<file path="config.mk">
export PLATFORM = asap7
export DESIGN_NAME = nonce_report_queue
export DESIGN_NICKNAME = d
export VERILOG_FILES = /design/src/rtl/nonce_report_queue.sv
export SDC_FILE = /design/constraint.sdc
export NUM_CORES = 1
export LEC_CHECK = 0
export BUFFER_PORTS_ARGS = -buffer_cell BUFx2_ASAP7_75t_R
export CAP_MARGIN = 20
export CORE_AREA = 1.5 1.5 21.3 25.4
export CORNER = TC
export CTS_BUF_LIST = BUFx8_ASAP7_75t_R
export DETAILED_ROUTE_END_ITERATION = 7
export DIE_AREA = 0 0 22.8 26.9
export PLACE_DENSITY = 0.75
export SYNTH_ARGS = -nofsm -noshare
export SYNTH_HDL_FRONTEND = slang
export SYNTH_SLANG_ARGS = --single-unit
</file>
<file path="constraint.sdc">
# times in ps, capacitances in fF
create_clock -name clk -period 690 [get_ports clk]
set_clock_uncertainty 20 [all_clocks]
set_input_delay 103.5 -clock clk [delete_from_list [all_inputs] [get_ports clk]]
set_output_delay 103.5 -clock clk [all_outputs]
set_load 2 [all_outputs]
</file>
<file path="src/rtl/nonce_report_queue.sv">
// nonce_report_queue: buffers golden nonces from the hashing cores and hands
// them one at a time to serial_transmit. Consecutive duplicates are dropped.
// Pushes that find no free space raise a sticky overflow flag.
module nonce_report_queue #(
  parameter int DEPTH     = 8,
  parameter int ADDR_W    = 3,
  parameter int BUSY_WAIT = 4
) (
  input  logic              clk,
  input  logic              rst,
  input  logic              golden_valid,
  input  logic [31:0]       golden_nonce,
  input  logic              tx_busy,
  output logic              tx_send,
  output logic [31:0]       tx_word,
  output logic [ADDR_W:0]   count,
  output logic              full,
  output logic              overflow
);

  localparam int WAIT_W = (BUSY_WAIT < 1) ? 1 : $clog2(BUSY_WAIT + 1);
  localparam logic [ADDR_W:0]   DEPTH_C  = (ADDR_W + 1)'(DEPTH);
  localparam logic [WAIT_W-1:0] WAIT_LIM = WAIT_W'(BUSY_WAIT);

  typedef enum logic [1:0] {IDLE, SEND, WAIT_HI, WAIT_LO} state_t;

  logic [31:0]       mem [DEPTH];
  logic [ADDR_W-1:0] wr_ptr;
  logic [ADDR_W-1:0] rd_ptr;
  logic [31:0]       last_nonce;
  logic              last_vld;
  state_t            state;
  state_t            state_nxt;
  logic [WAIT_W-1:0] wait_cnt;
  logic [WAIT_W-1:0] wait_nxt;
  logic              send_nxt;
  logic              pop;
  logic              cand;
  logic              push;
  logic              drop;
  logic [ADDR_W:0]   count_nxt;

  // Duplicate filter and push acceptance; a pop in the same cycle frees a slot.
  always_comb begin
    cand = golden_valid && !(last_vld && (golden_nonce == last_nonce));
    push = cand && ((count != DEPTH_C) || pop);
    drop = cand && !push;
  end

  // Send FSM next state: pop and strobe from IDLE, then wait out one busy period.
  always_comb begin
    state_nxt = state;
    send_nxt  = 1'b0;
    wait_nxt  = wait_cnt;
    pop       = 1'b0;
    case (state)
      IDLE: begin
        if ((count != '0) && !tx_busy) begin
          pop       = 1'b1;
          send_nxt  = 1'b1;
          state_nxt = SEND;
        end
      end
      SEND: begin
        wait_nxt  = '0;
        state_nxt = WAIT_HI;
      end
      WAIT_HI: begin
        if (tx_busy) begin
          state_nxt = WAIT_LO;
        end else begin
          // Give up waiting for busy if the transmitter never responds.
          wait_nxt = wait_cnt + WAIT_W'(1);
          if ((wait_cnt + WAIT_W'(1)) == WAIT_LIM) state_nxt = WAIT_LO;
        end
      end
      WAIT_LO: begin
        if (!tx_busy) state_nxt = IDLE;
      end
      default: state_nxt = IDLE;
    endcase
  end

  // Occupancy next value; simultaneous push and pop leaves it unchanged.
  always_comb begin
    count_nxt = count;
    case ({push, pop})
      2'b10:   count_nxt = count + (ADDR_W + 1)'(1);
      2'b01:   count_nxt = count - (ADDR_W + 1)'(1);
      default: count_nxt = count;
    endcase
  end

  // Control state: FSM, pointers, occupancy, flags and the outgoing word.
  always_ff @(posedge clk or posedge rst) begin
    if (rst) begin
      state    <= IDLE;
      wait_cnt <= '0;
      tx_send  <= 1'b0;
      tx_word  <= '0;
      count    <= '0;
      full     <= 1'b0;
      overflow <= 1'b0;
      wr_ptr   <= '0;
      rd_ptr   <= '0;
      last_vld <= 1'b0;
    end else begin
      state    <= state_nxt;
      wait_cnt <= wait_nxt;
      tx_send  <= send_nxt;
      count    <= count_nxt;
      full     <= (count_nxt == DEPTH_C);
      if (drop) overflow <= 1'b1;
      if (cand) last_vld <= 1'b1;
      if (push) wr_ptr <= wr_ptr + ADDR_W'(1);
      if (pop) begin
        rd_ptr  <= rd_ptr + ADDR_W'(1);
        tx_word <= mem[rd_ptr];
      end
    end
  end

  // Data storage: FIFO array and the last-seen nonce carry no reset.
  always_ff @(posedge clk) begin
    if (push) mem[wr_ptr] <= golden_nonce;
    if (cand) last_nonce  <= golden_nonce;
  end

endmodule

</file>
==> results of run 1 <==
[Yosys cell counts, drive strengths merged]
| master | number |
|---|---|
| OR4 | 3 |
| OA21 | 162 |
| DFFHQN | 288 |
| AND4 | 11 |
| OA22 | 3 |
| AO31 | 1 |
| AND5 | 1 |
| FA | 1 |
| XOR2 | 25 |
| BUF | 152 |
| NOR3 | 1 |
| OR5 | 1 |
| AOI22 | 3 |
| AOI21 | 3 |
| OA211 | 128 |
| OR2 | 2 |
| AND3 | 39 |
| AND2 | 4 |
| AO32 | 3 |
| OR3 | 75 |
| XNOR2 | 5 |
| NOR2 | 130 |
| NAND3 | 1 |
| TIEHI | 1 |
| OAI21 | 5 |
| NAND2 | 291 |
| DFFASRHQN | 51 |
| INV | 187 |
| AO21 | 167 |
| AO22 | 1 |
[kinds of logic (layout without fill, tap and decap cells)]
kind of cell / Yosys count / after routing / synth area share (%)
xor+xnor: 30 / 30 / 2.097
simple gates: 559 / 559 / 21.81
other cells: 1 / 51 / 0.01889
fa+ha+maj: 1 / 1 / 0.08815
compound gates: 476 / 476 / 21.69
buf+inv: 339 / 353 / 9.678
flops: 339 / 339 / 44.62
[through the flow]
stage | total power, mW | worst slack [ps] | instance area, µm² | utilization (%) | std cells
2_1_floorplan | 2.409 | 214.7 | 233.7 | - | 1795
3_3_place_gp | 2.505 | 142.3 | 232.9 | 49.59 | 1918
3_5_place_dp | 2.520 | 139.1 | 232.9 | 49.59 | 1918
4_1_cts | 2.958 | 221.9 | 242.3 | 51.60 | 1985
5_1_grt | 3.056 | 193.9 | 242.3 | 51.60 | 1985
6_report | 2.952 | 204.8 | 242.3 | 51.60 | 1985
[sequential cells by signal, indices dropped and copies added, names as in the netlist]
signal / cells
count: 4
state: 2
last_vld: 1
full: 1
mem: 256
rd_ptr: 3
tx_send: 1
wait_cnt: 3
overflow: 1
last_nonce: 32
wr_ptr: 3
tx_word: 32
[worst max-delay path: stages, from the launching register on]
cell and delay [ps]:
DFFHQNx1 63, OA22x2 30, AND5x1 41, AND4x1 34
AO31x2 52, NOR3x1 31, AND3x1 71, BUFx6f 51
NOR2x1 21, AO21x2 21
[metal layers]
layer | track usage, % | vias to the layer above
M1 | - | 5706
M2 | 19.32 | 8058
M3 | 18.10 | 652
M4 | 1.994 | 109
M5 | 1.780 | 0
M6 | 0 | 0
M7 | 0 | -
[final cells by class]
type,instances,share of cell area (%)
clock buffer,49,3.538
clock inverter,18,0.3550
inverter,187,3.394
multi-input combinational,1066,43.66
sequential,339,42.64
tap,176,2.118
tie,51,0.9207
timing repair buffer,99,3.370
[power by group]
part | internal, mW | switching, mW | total, mW
combinational | 0.694 | 0.563 | 1.26
clock | 0.245 | 0.201 | 0.446
sequential | 1.05 | 0.200 | 1.25
[path summary, 6_finish.rpt]
kind | slack [ps] | from | end | cells after the start
hold / removal | 27 | golden_valid | last_nonce[29] | 2
hold reg to reg | 36 | overflow | overflow | 1
max in group asynchronous | 553 | rst | tx_word[4] | 3
setup / recovery | 205 | last_nonce[1] | mem[0][12] | 9
setup reg to reg | 205 | last_nonce[1] | mem[0][12] | 9
min in group asynchronous | 51 | rst | tx_word[14] | 3
==> out/metrics.cfg, run 1 <==
[sta]
final-max-slew-violation-count=0
worst_pin_slew_ps=228.5
fmax_mhz=2061
min_period_ps=485.2
hold_viol_final=0
period_share_pct=70.33
rsz0062_at_grt=no
setup_tns_ps=0
setup_viol=0
relSlewSlack_pct=28.58
hold_ws_ps=27.43

[setup_path]
end_kind=flip-flop
start_kind=flip-flop
worstPathRequired_ps=740
crit_fanout=32
worstPathArrival_ps=535
path_class=flip-flop to flip-flop

[synthesis]
synth_cell_type_count=39
netlist_instances=1745
ys_ff_latch=339
synth.avg_cell_area_um2=0.1327
synth_area_um2=231.6
yosysTopAreaCellShare_pct=36.27
synth_area_leaders=DFFHQNx1 36%, NAND2x1 10%, DFFASRHQNx1 8.3%
yosysWarnings=1
yosysSeqAreaShare_pct=44.62
synth_area_leader_cell=DFFHQNx1

[cts]
cts-hold-fix-buffers=0
root_buffer=BUFx8
postCtsSetupBuffers=0
htreeDepth=2
cts_sinks=339
clock_latency_ps=83
ctsResizeCount=0
cts_made_buffers=39
cts_tree=done
clockBufferDepth=3
path_clk_slew_ps=16

[power_and_ir_drop]
ir_worst_vdd_uv=3463
p_leak_nw=187.2
p_per_area_mw_per_mm2=12180

[global_routing]
grt_pass1_wl_um=6909
grt_pass1_vias=13240
grt_max_degree=117
grt_usage_pct=8.512
overflow=0

[routing]
m2Wirelength_um=1709
vias=14530
first_pass_iters=4
viasPerCell=7.317
drcViolationCount=0
routed.top_layer=M5
dr_wl_m3_um=2226
wl_m4_um=364
ant_nets=0
postRouteWirelength_um=4407
wl_per_cell_um=2.220
drt_iter0_drc=230

[finish]
final_common_cell=DFFHQNx1
multiInputGateArea_um2=105.8
syn2layout_area_growth_pct=4.634
fillerInstances=2348
final_nets=1820
regArea_um2=103.3
diodes=0
final_cell_mix=288 x DFFHQNx1, 271 x NAND2x1, 200 x INVx1
drive_gt1_share_pct=33.94

[die]
dieArea_um2=613.3
ios=75
die_w_um=22.80
die_h_um=26.90
coreArea_um2=469.6
start_util_pct=49.31
rows=88

[hold_path]
hold_class=primary input to flip-flop

[place]
place.port_buffers=74
dp_hpwl_um=2625
gp_congestion=0.5235

[job]
maxCapViolCount=0

[status]
outcome=complete, no violations

(Power assumes the default switching activity.)
==> inputs of run 2 (changes only) <==
==> config.mk (replaced) <==
export PLATFORM = asap7
export DESIGN_NAME = nonce_report_queue
export DESIGN_NICKNAME = d
export VERILOG_FILES = /design/src/rtl/nonce_report_queue.sv
export SDC_FILE = /design/constraint.sdc
export NUM_CORES = 1
export LEC_CHECK = 0
export ABC_AREA = 1
export BUFFER_PORTS_ARGS = -buffer_cell BUFx2_ASAP7_75t_R
export CAP_MARGIN = 20
export CORE_AREA = 1.5 1.5 20.7 24.7
export CORNER = TC
export CTS_BUF_LIST = BUFx8_ASAP7_75t_R
export DETAILED_ROUTE_END_ITERATION = 7
export DIE_AREA = 0 0 22.2 26.2
export PLACE_DENSITY = 0.78
export SYNTH_ARGS = -nofsm -noshare
export SYNTH_HDL_FRONTEND = slang
export SYNTH_SLANG_ARGS = --single-unit
==> constraint.sdc (replaced) <==
# times in ps, capacitances in fF
create_clock -name clk -period 397 [get_ports clk]
set_clock_uncertainty 20 [all_clocks]
set_input_delay 59.55 -clock clk [delete_from_list [all_inputs] [get_ports clk]]
set_output_delay 59.55 -clock clk [all_outputs]
set_load 2 [all_outputs]
==> out/metrics.cfg, run 2 <==
[routing]
ant_nets=0
first_pass_iters=4
drcViolationCount=0
vias=14250
viasPerCell=7.504
wl_per_cell_um=2.333
postRouteWirelength_um=4431
m2Wirelength_um=1632
drt_iter0_drc=322
dr_wl_m3_um=2264
wl_m4_um=423

[sta]
relSlewSlack_pct=40.94
min_period_ps=393.1
period_share_pct=99.03
final-max-slew-violation-count=0
setup_viol=0
fin_ws_ps=3.852
rsz0062_at_grt=yes
worst_pin_slew_ps=189.0
fmax_mhz=2544
hold_viol_final=0
hold_ws_ps=5.905

[global_routing]
busiest_layer=M2
grt_usage_pct=9.114
overflow=0
m4_usage_pct=1.940
grtUsagem2_pct=20.69
grt_pass1_wl_um=6870
grtUsagem3_pct=19.66
grt_pass1_vias=13290
grt_max_degree=92

[hold_path]
hold_class=primary input to flip-flop
whs_path_depth=3

[job]
maxCapViolCount=0

[cts]
cts_tree=done
cts_sinks=339
path_clk_slew_ps=16
root_buffer=BUFx8
clock_latency_ps=82
htreeDepth=2
clockBufferDepth=3
cts_made_buffers=38

[finish]
fillerInstances=2115
regMostFlops=mem
final_nets=1739
reg.largest.list=mem x256, last_nonce x32, tx_word x32
largest_reg_flops=256
final_common_cell=AO21x1
drive_gt1_share_pct=22.79
syn2layout_area_growth_pct=9.329
diodes=0
final_cell_mix=454 x AO21x1, 309 x NOR2x1, 288 x DFFHQNx1

[synthesis]
yosysMostFrequentCell=AO21x1
ys_ff_latch=339
synth_area_leaders=DFFHQNx1 38%, AO21x1 18%, NOR2x1 12%
yosysWarnings=1
synth_cell_type_count=28
synth.avg_cell_area_um2=0.1382
yosysTopAreaCellShare_pct=38.49
synth_common_cells=454 x AO21x1, 311 x NOR2x1, 288 x DFFHQNx1
synthFlopType=DFFHQNx1
yosysSeqAreaShare_pct=47.36
netlist_instances=1579
synth_area_um2=218.2
async_reset_ff_share_pct=15.04
synth_area_leader_cell=DFFHQNx1

[status]
outcome=complete, no violations

[setup_path]
start_kind=flip-flop
worstPathRequired_ps=452
worstPathArrival_ps=448
end_kind=flip-flop
rr_worst_depth=11
path_class=flip-flop to flip-flop
crit_fanout=30

[die]
die_h_um=26.20
dieArea_um2=581.6
coreArea_um2=440.0
rows=85
ios=75
die_w_um=22.20
start_util_pct=49.59

[place]
post-place-ws_ps=-27.61
place.port_buffers=74
dp_hpwl_um=2833
gp_congestion=0.5521

[power_and_ir_drop]
finalPower_mw=5.134
ir_worst_vdd_uv=8191
p_per_area_mw_per_mm2=21520
p_leak_nw=185.1

==> run 2: cell types whose count changed after synthesis, moves of 112 or more <==
cell,before,now
INVx1,187,63
NAND2x1,271,14
AO21x2,112,0
NOR2x1,130,311
OA21x2,162,45
AO21x1,55,454
==> run 2: timing repair <==
action,CTS,global route
endpoints found under the setup margin,84,208
hold buffers,6,0
pin swaps,4,3
gates resized for setup,3,15
setup buffers,3,5
endpoints found under the hold margin,43,0
==> run 2: through the flow <==
stage               std cells  cell area, µm²   TNS, ps  utilization (%)
finish                   1899           238.5         0            54.21
global route             1899           238.5    -450.6            54.21
CTS                      1894           237.5  -0.03625            53.99
detailed placement       1818           227.6     -3929            51.72
global placement         1818           227.6     -2738            51.72
floorplan                1629           221.8    -286.8                -
==> run 2: final cells by class <==
class | instances | area [µm²] | share of cell area [%]
Tie cell | 51 | 2.231 | 0.9353
Timing Repair Buffer | 176 | 16.48 | 6.908
Multi-Input combinational cell | 1031 | 99.39 | 41.67
Clock inverter | 20 | 0.9623 | 0.4034
Clock buffer | 47 | 8.223 | 3.448
Sequential cell | 339 | 103.3 | 43.32
Tap cell | 170 | 4.957 | 2.078
Inverter | 65 | 2.960 | 1.241
==> run 2: cells by family after synthesis <==
family	after synthesis	share of synthesized area, %
other	1	0.02005
buffers and inverters	208	7.178
xor gates and xnor gates	39	2.867
DFF	339	47.36
adders and majority gates	1	0.09356
and+or+nand+nor	391	16.35
AOI/OAI and AO/OA	600	26.14
==> run 2: metal layers <==
layer  vias up  share of wire [%]
M3         779                 51
M4          99                9.5
M6           0                  0
M5           0                2.5
M7           -                  0
M1        5491                  -
M2        7882                 37
==> run 2: power breakdown <==
group	internal [mW]	total [mW]	switching (mW)
Clock	0.410	0.758	0.349
Sequential	1.88	2.23	0.347
Combinational	1.15	2.15	1.00
Total	3.43	5.13	1.70
==> run 2: worst paths after layout <==
check,from,end,slack [ps]
min in group asynchronous,rst,state[0],17
hold reg to reg,last_vld,last_vld,37
setup / recovery,last_nonce[27],mem[2][28],4
setup reg to reg,last_nonce[27],mem[2][28],4
max in group asynchronous,rst,tx_word[18],247
hold / removal,golden_nonce[15],last_nonce[15],6
==> run 2: critical path: stages, from the launching register on <==
cell and delay, ps:
DFFHQNx1 58, XOR2x2 34, NAND3x1 23, NOR2x1 24, NAND2x1 17, NOR2x1 14, AOI21x1 26, AND3x1 41
AND3x1 36, BUFx8 40, NOR2x1 17, AO21x1 24
==> inputs of run 3 (changes only) <==
--- a/config.mk
+++ b/config.mk
@@ -13,7 +13,7 @@
 export CTS_BUF_LIST = BUFx8_ASAP7_75t_R
 export DETAILED_ROUTE_END_ITERATION = 7
 export DIE_AREA = 0 0 22.2 26.2
-export PLACE_DENSITY = 0.78
+export PLACE_DENSITY = 0.76
 export SYNTH_ARGS = -nofsm -noshare
 export SYNTH_HDL_FRONTEND = slang
 export SYNTH_SLANG_ARGS = --single-unit
==> constraint.sdc (replaced) <==
# times in ps, capacitances in fF
create_clock -name clk -period 430 [get_ports clk]
set_clock_uncertainty 20 [all_clocks]
set_input_delay 64.5 -clock clk [delete_from_list [all_inputs] [get_ports clk]]
set_output_delay 64.5 -clock clk [all_outputs]
set_load 2 [all_outputs]
==> out/metrics.cfg, run 3 (synthesized netlist as in run 2, its figures left out) <==
[global_routing]
grt_pass1_vias=13060
grt_pass1_wl_um=6922
grt_usage_pct=9.230
overflow=0
grt_max_degree=92

[cts]
htreeDepth=2
cts-hold-fix-buffers=5
clockBufferDepth=3
clock_latency_ps=83
cts_sinks=339
path_clk_slew_ps=17
cts_tree=done
ctsResizeCount=0
postCtsSetupBuffers=0
root_buffer=BUFx8
cts_made_buffers=39

[routing]
drt_iter0_drc=274
drcViolationCount=0
vias=14260
postRouteWirelength_um=4477
first_pass_iters=4
viasPerCell=7.579
ant_nets=0
wl_per_cell_um=2.380

[finish]
largest_reg_flops=256
final_cell_mix=454 x AO21x1, 311 x NOR2x1, 288 x DFFHQNx1
reg.largest.list=mem x256, last_nonce x32, tx_word x32
syn2layout_area_growth_pct=8.381
regMostFlops=mem
final_common_cell=AO21x1
drive_gt1_share_pct=21.51
final_nets=1719
diodes=0

[sta]
rsz0062_at_grt=no
setup_viol=0
fmax_mhz=2460
relSlewSlack_pct=40.04
worst_pin_slew_ps=191.9
setup_tns_ps=0
period_share_pct=94.54
fin_ws_ps=23.48
min_period_ps=406.5
hold_viol_final=0
hold_ws_ps=7.523
final-max-slew-violation-count=0

[power_and_ir_drop]
p_leak_nw=181.5
finalPower_mw=4.744
ir_worst_vdd_uv=6772
p_per_area_mw_per_mm2=20060

[hold_path]
hold_class=primary input to flip-flop

[die]
ios=75
die_w_um=22.20
coreArea_um2=440.0
dieArea_um2=581.6
start_util_pct=49.59
rows=85
die_h_um=26.20

[setup_path]
end_kind=flip-flop
crit_fanout=24
worstPathRequired_ps=477
worstPathArrival_ps=454
start_kind=flip-flop
path_class=flip-flop to flip-flop

[place]
place.port_buffers=74
dp_hpwl_um=2771
post-place-ws_ps=0.01663
gp_congestion=0.5457

[status]
outcome=complete, no violations

[job]
maxCapViolCount=0

run 3: cell count changes in the layout (fill, tap and decap cells not counted), sizes merged:
cell / before / now
BUF: 223 / 205
run 3: final cells by class:
class                   instances  area (µm²)
clock buffers                  50       8.748
multi-input cells            1031       99.20
inverters                      65       2.960
flip-flops and latches        339       103.3
repair buffers                155       14.10
tie cells                      51       2.231
fillers                      2113       203.5
clock inverters                20      0.9331
well taps                     170       4.957
run 3: per-layer routing:
metal	global-route usage, %	wire, µm	vias up	part of all wire [%]
M1	-	-	5453	-
M2	21.59	1651	7900	37
M3	19.57	2257	803	50
M4	1.692	466	99	10
M5	1.830	102	2	2.3
M6	0	0	0	0
M7	0	0	-	0
run 3: worst paths after layout:
kind / to / startpoint / cells past startpoint / slack [ps]
max: mem[3][25] / count[0] / 10 / 23
min: last_vld / golden_valid / 4 / 8
max reg2reg: mem[3][25] / count[0] / 10 / 23
min reg2reg: last_vld / last_vld / 1 / 36
max in group asynchronous: rd_ptr[0] / rst / 3 / 329
min in group asynchronous: wait_cnt[0] / rst / 3 / 14
run 3: worst max-delay path, stage by stage, from the launching register on:
cell	delay (ps)
DFFASRHQNx1	73
AND3x1	46
AND3x1	40
INVx1	35
NAND2x2	28
NOR2x2	20
NAND2x2	25
NOR2x2	24
BUFx6f	35
NOR2x1	16
AO21x1	18
run 3: report_power, final:
part	switching (mW)	leakage [nW]	internal, mW
registers	0.323	75.1	1.73
logic	0.921	93.9	1.04
clock network	0.323	12.6	0.401
total	1.57	182	3.18
run 3: through the flow:
step / instances / utilization [%] / cell area [µm²]
after detailed placement: 1806 / 51.46 / 226.4
after global placement: 1806 / 51.46 / 226.4
after floorplan: 1629 / - / 220.8
after CTS: 1881 / 53.74 / 236.4
after global routing: 1881 / 53.74 / 236.4
final: 1881 / 53.74 / 236.4
